File: config.mk
export PLATFORM = ihp-sg13g2
export DESIGN_NAME = dac_cmd_seq
export DESIGN_NICKNAME = d
export VERILOG_FILES = /design/src/rtl/dac_cmd_seq.sv
export SDC_FILE = /design/constraint.sdc
export NUM_CORES = 1
export LEC_CHECK = 0
export BUFFER_PORTS_ARGS = -buffer_cell sg13g2_buf_2
export CAP_MARGIN = 20
export CORE_ASPECT_RATIO = 1.1
export CORE_MARGIN = 22
export CORE_UTILIZATION = 50
export DETAILED_ROUTE_END_ITERATION = 16
export GPL_TIMING_DRIVEN = 0
export PLACE_DENSITY = 0.82
export SYNTH_ARGS = -nofsm -noshare
export SYNTH_HDL_FRONTEND = slang
export SYNTH_SLANG_ARGS = --single-unit
File: constraint.sdc
create_clock -name bpclk -period 3.2 [get_ports bpclk]
set_input_delay 0.16 -clock bpclk [delete_from_list [all_inputs] [get_ports bpclk]]
set_output_delay 0.16 -clock bpclk [all_outputs]
set_load 0.1 [all_outputs]
File: src/rtl/dac_cmd_seq.sv
// dac_cmd_seq: formats register writes into AD5632 frames, queues them and paces their release to the DAC driver
module dac_cmd_seq #(
    parameter int FRAME_EDGES = 28,
    parameter int FIFO_AW     = 2
) (
    input  logic        bpclk,
    input  logic        lreset,
    input  logic        xtm_trg,
    input  logic        xtm_clk,
    input  logic        wr_en,
    input  logic [1:0]  wr_addr,
    input  logic [11:0] wr_dat,
    output logic [31:0] cmd_dat,
    output logic        cmd_str,
    output logic        busy,
    output logic        ovf
);
    localparam int CW    = $clog2(FRAME_EDGES + 1);
    localparam int DEPTH = 1 << FIFO_AW;
    typedef enum logic [1:0] {IDLE, ISSUE, WAIT} state_t;
    state_t             state;
    logic [23:0]        mem [DEPTH];
    logic [FIFO_AW-1:0] rd_ptr, wr_ptr;
    logic [FIFO_AW:0]   count;
    logic [CW-1:0]      cnt;
    logic [23:0]        frame;
    logic               qual, empty, full, pop, push;
    assign qual  = xtm_trg && !xtm_clk;
    assign empty = count == '0;
    assign full  = count[FIFO_AW];
    assign pop   = state == IDLE && !empty;
    assign push  = wr_en && (!full || pop);
    assign busy  = !empty || state != IDLE;
    // frame encoding at write time: software reset uses bit 0, the rest are write+update commands
    always_comb begin
        frame = wr_addr == 2'd3 ? {2'b00, 3'b101, 3'b000, 15'd0, wr_dat[0]}
                                : {2'b00, 3'b011, (wr_addr == 2'd2 ? 3'b111 : {2'b00, wr_addr[0]}), wr_dat, 4'h0};
    end
    // frame storage; contents need no reset because the pointers guard them
    always_ff @(posedge bpclk) begin
        if (push)
            mem[wr_ptr] <= frame;
    end
    // FIFO pointers, occupancy and the dropped-write pulse
    always_ff @(posedge bpclk) begin
        if (lreset) begin
            rd_ptr <= '0;
            wr_ptr <= '0;
            count  <= '0;
            ovf    <= 1'b0;
        end else begin
            rd_ptr <= pop ? rd_ptr + FIFO_AW'(1) : rd_ptr;
            wr_ptr <= push ? wr_ptr + FIFO_AW'(1) : wr_ptr;
            count  <= count + (FIFO_AW+1)'(push) - (FIFO_AW+1)'(pop);
            ovf    <= wr_en && full && !pop;
        end
    end
    // issue sequencer: pop, strobe once, then hold off until the frame has shifted out
    always_ff @(posedge bpclk) begin
        if (lreset) begin
            state   <= IDLE;
            cnt     <= '0;
            cmd_dat <= '0;
            cmd_str <= 1'b0;
        end else begin
            cmd_str <= 1'b0;
            case (state)
                IDLE: begin
                    if (!empty) begin
                        cmd_dat <= {8'h00, mem[rd_ptr]};
                        cmd_str <= 1'b1;
                        state   <= ISSUE;
                    end
                end
                ISSUE: begin
                    cnt   <= CW'(FRAME_EDGES);
                    state <= WAIT;
                end
                WAIT: begin
                    if (qual && cnt != '0) begin
                        cnt <= cnt - CW'(1);
                        if (cnt == CW'(1))
                            state <= IDLE;
                    end
                end
                default: state <= IDLE;
            endcase
        end
    end
endmodule

=== Word-level counts from Yosys, hierarchy flattened ===
Memories as Yosys holds them, arrays and structs flattened. A register that Yosys moved wholly into a read port is not among the register bits.
Index checks and enable logic that the tools add are counted.

* Add/subtract/negate cells: 5
* Eq/ne operators: 8
* Muxes and demuxes: 11
* Bitwise operators: 2
* Reductions and logical operators: 21

{| class="wikitable"
|+ Operators by type and width
! cell !! number
|-
| 22-bit 2-to-1 mux || 1
|-
| 5-bit one-hot mux with 2 select lines || 1
|-
| 2-bit equality test, second input constant || 3
|-
| 1-bit logical AND || 6
|-
| 2-bit 2-to-1 mux || 3
|-
| 2-bit != test, second input constant || 3
|-
| 2-bit one-hot mux with 3 select lines || 1
|-
| 5-bit by 1-bit equality test with 1-bit output, second input constant || 1
|-
| 5-bit 2-to-1 mux || 1
|-
| 5-bit nonzero test || 1
|-
| 5-bit by 1-bit subtractor with 5-bit output, second input constant || 1
|-
| 2-bit by 1-bit adder with 2-bit output, second input constant || 2
|-
| 1-bit zero test || 4
|-
| 2-bit AND reduction || 2
|-
| 2-bit nonzero test || 2
|-
| 3-bit by 1-bit adder with 3-bit output || 1
|-
| 3-bit zero test || 1
|-
| 1-bit 2-to-1 mux || 3
|-
| 3-bit 2-to-1 mux || 1
|-
| 3-bit AND reduction || 1
|-
| 3-bit by 1-bit subtractor with 3-bit output || 1
|-
| 2-bit by 1-bit equality test with 1-bit output, second input constant || 1
|-
| 2-bit zero test || 1
|-
| 1-bit logical OR || 2
|-
| 2 further kinds || 3
|}

* Register bits: 40
* Bits in writable memories: 88
* Input port bits: 19
* Output and inout bits: 35
* Logic and storage cells: 56
* Memories kept: 1

{| class="wikitable"
|+ Memory list
! memory !! words !! bits a word !! rd ports !! clocked after Yosys merged registers in !! write ports !! line !! source
|-
| mem || 4 || 22 || 1 || 1 || 1 || 22 || <nowiki>logic [23:0] mem [DEPTH];</nowiki>
|}

=== Depth between registers and ports, before layout ===
Gate-level depths: netlist of run 1.

* Depth in word-level cells: 7
* Gate-level depth with buffers: 7
* Gate-level depth less buffers: 4

=== Worst setup path before layout of run 1 ===
OpenSTA, ideal clock, no wires.

* Path kind: register to output
* Start: reg state[1]
* End: out busy
* Data arrival time: 1060 ps
* Data required time: 3040 ps
* Slack: 1980 ps
* Cell stages (with the launch flop): 4
* Buffers on the path: 1
* Cells stage by stage: dfrbpq_1 buf_16 nor2_2 nand3b_1

* Longest elaborated chain between the ends: 2

{| class="wikitable"
|+ Ends and longest elaborated chain
! what !! line !! source
|-
| start, declared || 21 || <nowiki>state_t state;</nowiki>
|-
| start signal, assigned || 61 || <nowiki>state <= IDLE;</nowiki>
|-
| start signal, assigned || 72 || <nowiki>state <= ISSUE;</nowiki>
|-
| start signal, assigned || 77 || <nowiki>state <= WAIT;</nowiki>
|-
| 2-bit nonzero test || 33 || <nowiki>assign busy = !empty || state != IDLE;</nowiki>
|-
| 1-bit logical OR || 33 ||
|-
| end, declared || 15 || <nowiki>output logic busy,</nowiki>
|}

Every way passes these cells.

==> results.ini, run 1 <==
[clock_network]
cts_resized = 0
numCtsBuffers = 17
hold_buffers = 0
cts.sinks = 102
cts_setup_buffers = 0
worstSkewPairLatency_ns = 0.34
cts_tree = done
htreeDepth = 4
cts_buffer_depth = 2
clk_pin_slew_ns = 0.04
clockRootBuffer = buf_4

[layout]
drive_gt1_share_pct = 13.6
regArea_sq_um = 5000
syn2layout_area_growth_pct = 20.6
final_core_utilization_pct = 61.4
fill_cells = 852
final_cell_area_sq_um = 10500
multi_input_area_sq_um = 3040
diodes = 0
layout.nets = 645
fin_cells = 634

[sta]
worst_pin_slew_ns = 0.461
rsz0062_at_grt = no
fin_tns_setup_ns = 0
setup_viol = 0
max_freq_ghz = 0.537
drv_fanout = 1
relSlewSlack_pct = 81.6
finalCritPeriodShare_pct = 58.2
hold_violations = 0
period_minus_slack_ns = 1.86
finClkSkew_ns = 0.00640
maxSlewViolCount = 0

[yosys]
yosys.area.top_type = dfrbpq_1
syn_area_per_cell_sq_um = 20.2
synth_seq_cells = 102
ys.warnings.count = 1
synth_most_common_cell = dfrbpq_1
synth_top_flop_cell = dfrbpq_1
ys_seq_area_share_pct = 57.3
synth_cell_type_count = 34
synth_common_cells = dfrbpq_1 (102), nand2_1 (77), o21ai_1 (75)
syn_inst = 431
synth_area_leaders = dfrbpq_1 (57%), o21ai_1 (7.8%), mux4_1 (7.4%)
synth_area_sq_um = 8710
synth_top_area_share_pct = 57.3

[routing]
firstDrtPassIters = 4
drtAntennaViolNets = 0
remaining_drc_errors = 0
via_per_inst = 5.63
vias = 3568
routed_wl_mm = 16.2
drt_iter0_drc = 222
post_drt_wl_per_cell_um = 25.5

[floorplanning]
start_util_pct = 50.9
dieArea_sq_um = 31000
die_h_um = 182
die_w_um = 170
num_io_pins = 54
well_tap_count = 0
core-area_sq_um = 17100
num_rows = 36

[pwr]
power.leakage_nw = 477
total_power_w = 0.00330
powerDensity_nw_per_um2 = 314
peakVddDrop_mv = 5.61

[worst_setup_path]
timing.rr.end = cmd_dat[18]
regToRegStartpoint = rd_ptr[0]
r2r_slack_ns = 1.34
critPathArrivalTime_ns = 2.08
critPathMaxStageDelay_ns = 0.38
worstSetupPathType = reg -> reg
endpoint = cmd_dat[18]
cp_slowest_cell = buf_1
end_kind = register
cp.required_ns = 3.42
rr_worst_depth = 6
crit_start = rd_ptr[0]
crit_chain = buf_4 -> buf_1 -> buf_4 -> buf_1 -> mux4_1 -> a21o_1
worstSetupStartpointType = register
cp_max_fo = 8

[job]
maxCapViolations = 0

[global_route]
grt_pass1_vias = 3678
grt_max_degree = 17
grt_pass1_wl_mm = 25.1
antenna_found_initial = 0
grt-ovfl-total = 0
track_usage_pct = 7.21

[placed_design]
hpwl_mm = 12.6
place_area_sq_um = 10100
place_inst = 607
io_buffers = 38
gp_congestion = 0.492

[outcome]
violations = max-fanout violations
outcome = complete, but fails checks

[min_path]
holdCritPathClass = in -> reg

-- kinds of logic (layout without fill, tap and decap cells) --
family	count (synthesis)	in the layout	share of synthesized area, %
and+or+nand+nor	143	143	13.7
AOI/OAI and AO/OA	106	106	12.1
DFF	102	102	57.3
buffers and inverters	52	142	7.58
muxes	22	22	8.47
xor gates and xnor gates	4	4	0.666
other	2	115	0.167
-- power by group --
group	internal, W	switching [W]
logic	0.000198	0.000296
registers	0.00204	0.0000787
clock network	0.000387	0.000306
total	0.00262	0.000681
-- worst min path at each step --
stage,start,to,slack (ns),cells after the start
floorplan,mem[1][10],mem[1][10],0.26,2
global placement,mem[3][9],mem[3][9],0.27,2
detailed placement,mem[1][18],mem[1][18],0.28,2
CTS,wr_dat[11],mem[3][15],0.03,3
global route,wr_dat[11],mem[3][15],0.02,3
finish,wr_dat[11],mem[3][15],0.04,3
-- routing by layer --
metal | vias to the layer above | global-route usage (%) | share of wire, % | routed length (um)
Metal1 | 1857 | - | - | -
Metal2 | 1619 | 19.9 | 56 | 9040
Metal3 | 88 | 10.1 | 39 | 6230
Metal4 | 4 | 0 | 5.2 | 839
Metal5 | - | 0 | 0.27 | 43
-- through the flow --
step                      hold WS [ns]  setup slack (ns)
after floorplan                  0.262              1.98
after global placement           0.271              2.04
after detailed placement         0.276              1.33
after CTS                       0.0314              1.33
after global routing            0.0191              1.27
final                           0.0432              1.34
-- cell usage in the layout, fill, tap and decap left out, drive strengths merged --
master  Yosys  final
nor4        4      4
mux2        5      5
nor3        4      4
nand2      81     81
tiehi       1    102
tielo       1     13
xnor2       2      2
xor2        2      2
nand3b      2      2
or2         2      2
o21ai      75     75
nand3       4      4
nand2b      5      5
buf        43    123
or3         2      2
a21oi      10     10
nor2       12     12
nor2b       5      5
a221oi      4      4
nand4       4      4
mux4       17     17
inv         9     19
a21o       17     17
or4         1      1
dfrbpq    102    102
and2       17     17
-- registers in the layout (all words and copies together) (netlist names) --
register and cells:
mem 68, cmd_dat 18, cnt 5, count 3, rd_ptr 2, state 2
wr_ptr 2, cmd_str 1, ovf 1
-- layout make-up --
type	count	share of cell area (%)
inverters	9	0.466
repair buffers	63	5.01
clock buffers	17	3.73
clock inverters	10	0.518
plain buffers	43	5.82
multi-input cells	275	29.0
flip-flops and latches	102	47.6
tie cells	115	7.94
-- worst max-delay path, delay by kind of cell, from the launching register on --
family          cells  cell delay, ns
flops               1            0.18
buf+inv             4            1.06
compound gates      1            0.13
mux                 1            0.38
(Power assumes the default switching activity.)
==> run 2, diff against run 1 <==
--- a/config.mk
+++ b/config.mk
@@ -5,6 +5,7 @@
 export SDC_FILE = /design/constraint.sdc
 export NUM_CORES = 1
 export LEC_CHECK = 0
+export ABC_AREA = 1
 export BUFFER_PORTS_ARGS = -buffer_cell sg13g2_buf_2
 export CAP_MARGIN = 20
 export CORE_ASPECT_RATIO = 1.1
@@ -12,7 +13,7 @@
 export CORE_UTILIZATION = 50
 export DETAILED_ROUTE_END_ITERATION = 16
 export GPL_TIMING_DRIVEN = 0
-export PLACE_DENSITY = 0.82
+export PLACE_DENSITY = 0.84
 export SYNTH_ARGS = -nofsm -noshare
 export SYNTH_HDL_FRONTEND = slang
 export SYNTH_SLANG_ARGS = --single-unit
==> constraint.sdc (replaced) <==
create_clock -name bpclk -period 1.7 [get_ports bpclk]
set_input_delay 0.085 -clock bpclk [delete_from_list [all_inputs] [get_ports bpclk]]
set_output_delay 0.085 -clock bpclk [all_outputs]
set_load 0.1 [all_outputs]
==> run 2 against run 1 <==
The run still ends with max-fanout violations unresolved. Die area grew 2.5%. Sequential share of layout area shrank 3.0 points. Fmax grew 24%. Global-route usage grew 0.96 points. Register-to-register slack lost 1.1 ns. Count of clock-buffer cells in the layout is the same. Critical endpoint is now mem[2][11]. Largest cell class unchanged. Highest routed layer unchanged.
==> results.ini, run 2 <==
[clock_network]
cts_resized = 0
cts.sinks = 102
cts_tree = done
worstSkewPairLatency_ns = 0.30
cts_setup_buffers = 0
numCtsBuffers = 17
hold_buffers = 0
clk_pin_slew_ns = 0.03
htreeDepth = 4
clockRootBuffer = buf_8
cts_buffer_depth = 2

[pwr]
pwr-share-clk_pct = 21.8
total_power_w = 0.00973
powerDensity_nw_per_um2 = 868
p_sw_w = 0.00297
power.leakage_nw = 487
p_comb_share_pct = 30.0
seqPwrFrac_pct = 48.2
peakVddDrop_mv = 9.77
p_sw_share_pct = 30.5
p_int_w = 0.00676

[routing]
route.metal4.wl_mm = 1.22
remaining_drc_errors = 0
via_per_inst = 5.60
wl_metal3_mm = 7.02
routed_wl_mm = 18.4
metal2_length_mm = 10.1
drt_iter0_drc = 300
firstDrtPassIters = 4
vias = 4292
drtAntennaViolNets = 0
post_drt_wl_per_cell_um = 24.0

[sta]
hold_violations = 0
fin_tns_setup_ns = 0
finalCritPeriodShare_pct = 88.6
hold-worst-slack_ns = 0.0256
worst_pin_slew_ns = 0.364
max_freq_ghz = 0.664
drv_fanout = 1
period_minus_slack_ns = 1.51
relSlewSlack_pct = 85.5
setup_viol = 0
finClkSkew_ns = 0.00414
maxSlewViolCount = 0
rsz0062_at_grt = no

[job]
maxCapViolations = 0

[placed_design]
hpwl_mm = 14.3
io_buffers = 40
gp_congestion = 0.479

[floorplanning]
start_util_pct = 50.4
die_w_um = 172
num_rows = 37
well_tap_count = 0
dieArea_sq_um = 31800
die_h_um = 185
num_io_pins = 54
core-area_sq_um = 17900

[outcome]
violations = max-fanout violations
outcome = complete, but fails checks

[yosys]
synth_cell_type_count = 30
synth_most_common_cell = dfrbpq_1
synth_area_leaders = dfrbpq_1 (56%), o21ai_1 (8.9%), nand2_1 (7.3%)
synth_top_flop_cell = dfrbpq_1
ys_seq_area_share_pct = 55.5
synth_area_sq_um = 9000
synth_seq_cells = 102
syn_inst = 556
yosys.area.top_type = dfrbpq_1
synth_common_cells = dfrbpq_1 (102), nand2_1 (90), o21ai_1 (88)
ys.warnings.count = 1
synth_top_area_share_pct = 55.5
syn_area_per_cell_sq_um = 16.2

[layout]
largest_reg_flops = 68
layout.nets = 777
reg.largest.list = mem: 68 flops, cmd_dat: 18 flops, cnt: 5 flops
multi_input_area_sq_um = 3120
fill_cells = 894
final_core_utilization_pct = 62.8
syn2layout_area_growth_pct = 24.5
top_register = mem
drive_gt1_share_pct = 13.6
regArea_sq_um = 5000
diodes = 0
mostFrequentLayoutCells = dfrbpq_1 (102), tiehi (102), nand2_1 (90)

[global_route]
grt_max_degree = 17
grt_pass1_vias = 4263
grt_pass1_wl_mm = 28.7
grt-ovfl-total = 0
track_usage_pct = 8.18
antenna_found_initial = 0

[worst_setup_path]
rr_worst_depth = 9
crit_top_cell = nand2_2
worstSetupPathType = reg -> reg
critPathMaxStageDelay_ns = 0.32
critPathArrivalTime_ns = 1.66
cp_max_fo = 8
cp.required_ns = 1.86
r2r_slack_ns = 0.19
crit_chain = inv_2 -> nand2_2 -> nand2_2 -> nand2_2 -> nor3_2 -> buf_8 -> buf_1 -> nand2_2 -> o21ai_1
end_kind = register
cp_slowest_cell = nor3_2
worstSetupStartpointType = register

[min_path]
hold-path-cell-count = 3
holdCritPathClass = in -> reg

## run 2: cell count changes after synthesis, sizes merged, moves of 9 or more
cell,change
a21o,-16
mux4,-17
and2,-16
nor2b,+9
mux2,+11
a22oi,+18
o21ai,+13
nand2,+30
inv,+61
a21oi,+39
## run 2: final timing paths
check | start | to
setup / recovery | state[0] | mem[2][11]
hold / removal | lreset | cmd_str
setup reg to reg | state[0] | mem[2][11]
hold reg to reg | mem[2][20] | mem[2][20]
## run 2: per-stage QoR
step	instances	setup slack, ns	area [sq um]
2_1_floorplan	669	0.743	9820
3_3_place_gp	709	0.560	10200
3_5_place_dp	739	0.202	10400
4_1_cts	766	0.183	11200
5_1_grt	766	0.0852	11200
6_report	766	0.195	11200
## run 2: worst max-delay path: cells and delay by family, from the launching register on
kind | cells | cell delay, ns
AO/OA/AOI/OAI | 1 | 0.05
buffers and inverters | 3 | 0.47
flip-flops | 1 | 0.20
AND/OR/NAND/NOR | 5 | 0.64
## run 2: kinds of logic (layout without fill, tap and decap cells)
logic type | Yosys count | count (layout) | synth area share, %
AOI/OAI and AO/OA | 156 | 156 | 16.1
xor gates and xnor gates | 2 | 2 | 0.322
buffers and inverters | 116 | 213 | 9.73
DFF | 102 | 102 | 55.5
muxes | 16 | 16 | 3.22
other | 2 | 115 | 0.161
and+or+nand+nor | 162 | 162 | 14.9
## run 2: power by group through the flow
| stage | combinational (W) | sequential (W) | clock (W) |
|---|---|---|---|
| 2_1_floorplan | 0.00163 | 0.00514 | 0 |
| 3_3_place_gp | 0.00265 | 0.00468 | 0 |
| 3_5_place_dp | 0.00287 | 0.00472 | 0 |
| 4_1_cts | 0.00291 | 0.00469 | 0.00215 |
| 5_1_grt | 0.00318 | 0.00474 | 0.00224 |
| 6_report | 0.00292 | 0.00468 | 0.00212 |
## run 2: cell type report
cell class / count / share of cell area, %
Buffer: 46 / 4.34
Timing Repair Buffer: 70 / 5.18
Tie cell: 115 / 7.45
Clock buffer: 17 / 6.69
Clock inverter: 10 / 0.486
Multi-Input combinational cell: 336 / 27.8
Sequential cell: 102 / 44.6
Inverter: 70 / 3.48
## run 2: per-layer routing
| metal | share of wire [%] | track usage (%) | vias up |
|---|---|---|---|
| Metal1 | - | - | 2184 |
| Metal2 | 55 | 22.4 | 1924 |
| Metal3 | 38 | 11.1 | 179 |
| Metal4 | 6.7 | 0.636 | 5 |
| Metal5 | 0.20 | 0 | - |
==> run 3, diff against run 2 <==
--- a/config.mk
+++ b/config.mk
@@ -7,12 +7,12 @@
 export LEC_CHECK = 0
 export ABC_AREA = 1
 export BUFFER_PORTS_ARGS = -buffer_cell sg13g2_buf_2
-export CAP_MARGIN = 20
+export CAP_MARGIN = 5
 export CORE_ASPECT_RATIO = 1.1
 export CORE_MARGIN = 22
 export CORE_UTILIZATION = 50
 export DETAILED_ROUTE_END_ITERATION = 16
-export GPL_TIMING_DRIVEN = 0
+export GPL_TIMING_DRIVEN = 1
 export PLACE_DENSITY = 0.84
 export SYNTH_ARGS = -nofsm -noshare
 export SYNTH_HDL_FRONTEND = slang
==> run 3 against run 2 <==
The run still ends with max-fanout violations unresolved. Sequential power is essentially flat. Hold slack worse by 0.0042 ns. Cell count down 3.8%. Clock skew up 0.0047 ns.
==> results.ini, run 3 (synthesis gave the netlist of run 2 again) <==
[outcome]
outcome = complete, but fails checks
violations = max-fanout violations

[global_route]
grt_pass1_vias = 4066
track_usage_pct = 7.16
grt_max_degree = 17
grt_busiest_layer = Metal2
grt_pass1_wl_mm = 25.8
use_metal2_pct = 19.4
grt-ovfl-total = 0
metal3_usage_pct = 10.3
use_metal4_pct = 0
antenna_found_initial = 0

[pwr]
powerDensity_nw_per_um2 = 879
peakVddDrop_mv = 13.7
power.leakage_nw = 503

[floorplanning]
num_io_pins = 54
well_tap_count = 0
num_rows = 37
core-area_sq_um = 17900
die_h_um = 185
die_w_um = 172
dieArea_sq_um = 31800
start_util_pct = 50.4

[min_path]
hold-path-cell-count = 3
holdPathEnd = wr_ptr[0]
holdCritPathClass = in -> reg
min_from = wr_en

[worst_setup_path]
crit_top_cell = nand2_1
end_kind = register
worstSetupPathType = reg -> reg
cp.required_ns = 1.85
cp_slowest_cell = nor2_1
critPathArrivalTime_ns = 1.57
rr_worst_depth = 8
worstSetupStartpointType = register
cp_max_fo = 8
r2r_slack_ns = 0.28
critPathMaxStageDelay_ns = 0.28
regToRegStartpoint = state[0]
crit_chain = inv_2 -> nand2_2 -> a21oi_1 -> nand2_1 -> nor2_1 -> buf_1 -> nand2_1 -> o21ai_1
critPathBufInv = 2
timing.rr.end = mem[1][15]
cpLargestDelayFamily = simple AND/OR/NAND/NOR gates

[sta]
period_minus_slack_ns = 1.42
finalCritPeriodShare_pct = 83.4
worst_pin_slew_ns = 0.376
rsz0062_at_grt = no
max_freq_ghz = 0.705
setup_viol = 0
maxSlewViolCount = 0
drv_fanout = 1
fin_tns_setup_ns = 0
hold_violations = 0
finClkSkew_ns = 0.00879
relSlewSlack_pct = 85.0

[clock_network]
cts_buffer_depth = 2
cts_setup_buffers = 0
clk_pin_slew_ns = 0.03
numCtsBuffers = 17
clockRootBuffer = buf_8
cts_tree = done
cts.sinks = 102
worstSkewPairLatency_ns = 0.30
htreeDepth = 4

[layout]
diodes = 0
drive_gt1_share_pct = 12.1
largest_reg_flops = 68
mostFrequentLayoutCells = dfrbpq_1 (102), tiehi (102), nand2_1 (90)
final_core_utilization_pct = 60.8
reg.largest.list = mem: 68 flops, cmd_dat: 18 flops, cnt: 5 flops
top_register = mem
layout.nets = 748
syn2layout_area_growth_pct = 20.6

[placed_design]
gp_congestion = 0.479
hpwl_mm = 12.7
io_buffers = 40

[routing]
remaining_drc_errors = 0
post_drt_wl_per_cell_um = 22.2
routed_wl_mm = 16.4
via_per_inst = 5.49
drt_iter0_drc = 223
drtAntennaViolNets = 0
firstDrtPassIters = 5
vias = 4046

[job]
maxCapViolations = 0

==> run 3: cell count changes in the layout (fill, tap and decap cells not counted) <==
cell           previous run  this run
buf_1                    58        43
buf_2                    46        43
buf_4                     6         0
buf_8                     7         1
dlygate4sd3_1             0         1
==> run 3: worst max-delay path by stage <==
stage	start	to	slack [ns]	depth (start not counted)
after floorplan	cmd_dat[18]	cmd_dat[18]	0.74	1
after global placement	state[0]	mem[3][11]	0.44	6
after detailed placement	state[0]	mem[3][12]	0.32	6
after CTS	state[0]	mem[1][15]	0.30	8
after global routing	state[0]	mem[1][15]	0.19	8
final	state[0]	mem[1][15]	0.28	8
==> run 3: worst reg2reg max path, stage delays in order (launching register included) <==
cell and delay [ns]:
dfrbpq_1 0.21, inv_2 0.06, nand2_2 0.07, a21oi_1 0.14, nand2_1 0.13, nor2_1 0.28
buf_1 0.23, nand2_1 0.09, o21ai_1 0.06
==> run 3: power by group <==
part / total (W) / internal, W / switching (W)
registers: 0.00471 / 0.00445 / 0.000260
logic: 0.00271 / 0.000793 / 0.00192
clock network: 0.00212 / 0.00143 / 0.000696
total: 0.00954 / 0.00667 / 0.00287
==> run 3: what timing repair did <==
| item | in CTS | in global routing |
|---|---|---|
| resized for setup | 0 | 0 |
| hold buffers | 1 | 0 |
| endpoints found under the hold margin | 4 | 0 |
==> run 3: per-stage QoR <==
stage | std cells | setup WS (ns) | power, W | hold WS (ns) | area [sq um]
2_1_floorplan | 669 | 0.743 | 0.00677 | 0.211 | 9820
3_3_place_gp | 709 | 0.439 | 0.00726 | 0.267 | 10000
3_5_place_dp | 709 | 0.325 | 0.00739 | 0.270 | 10000
4_1_cts | 737 | 0.302 | 0.00955 | 0.00339 | 10900
5_1_grt | 737 | 0.189 | 0.00994 | 0.0218 | 10900
6_report | 737 | 0.282 | 0.00954 | 0.0215 | 10900
==> run 3: layer usage <==
layer   wire, um  vias up
Metal1         -     2120
Metal4       796        0
Metal5         0        -
Metal2      9020     1786
Metal3      6540      140
==> run 3: layout make-up <==
cell class	count	area (sq um)
clock buffer	17	749
multi-input combinational	336	3120
fill	903	7000
tie	115	835
clock inverter	10	54.4
timing repair buffer	87	719
sequential	102	5000
inverter	70	390
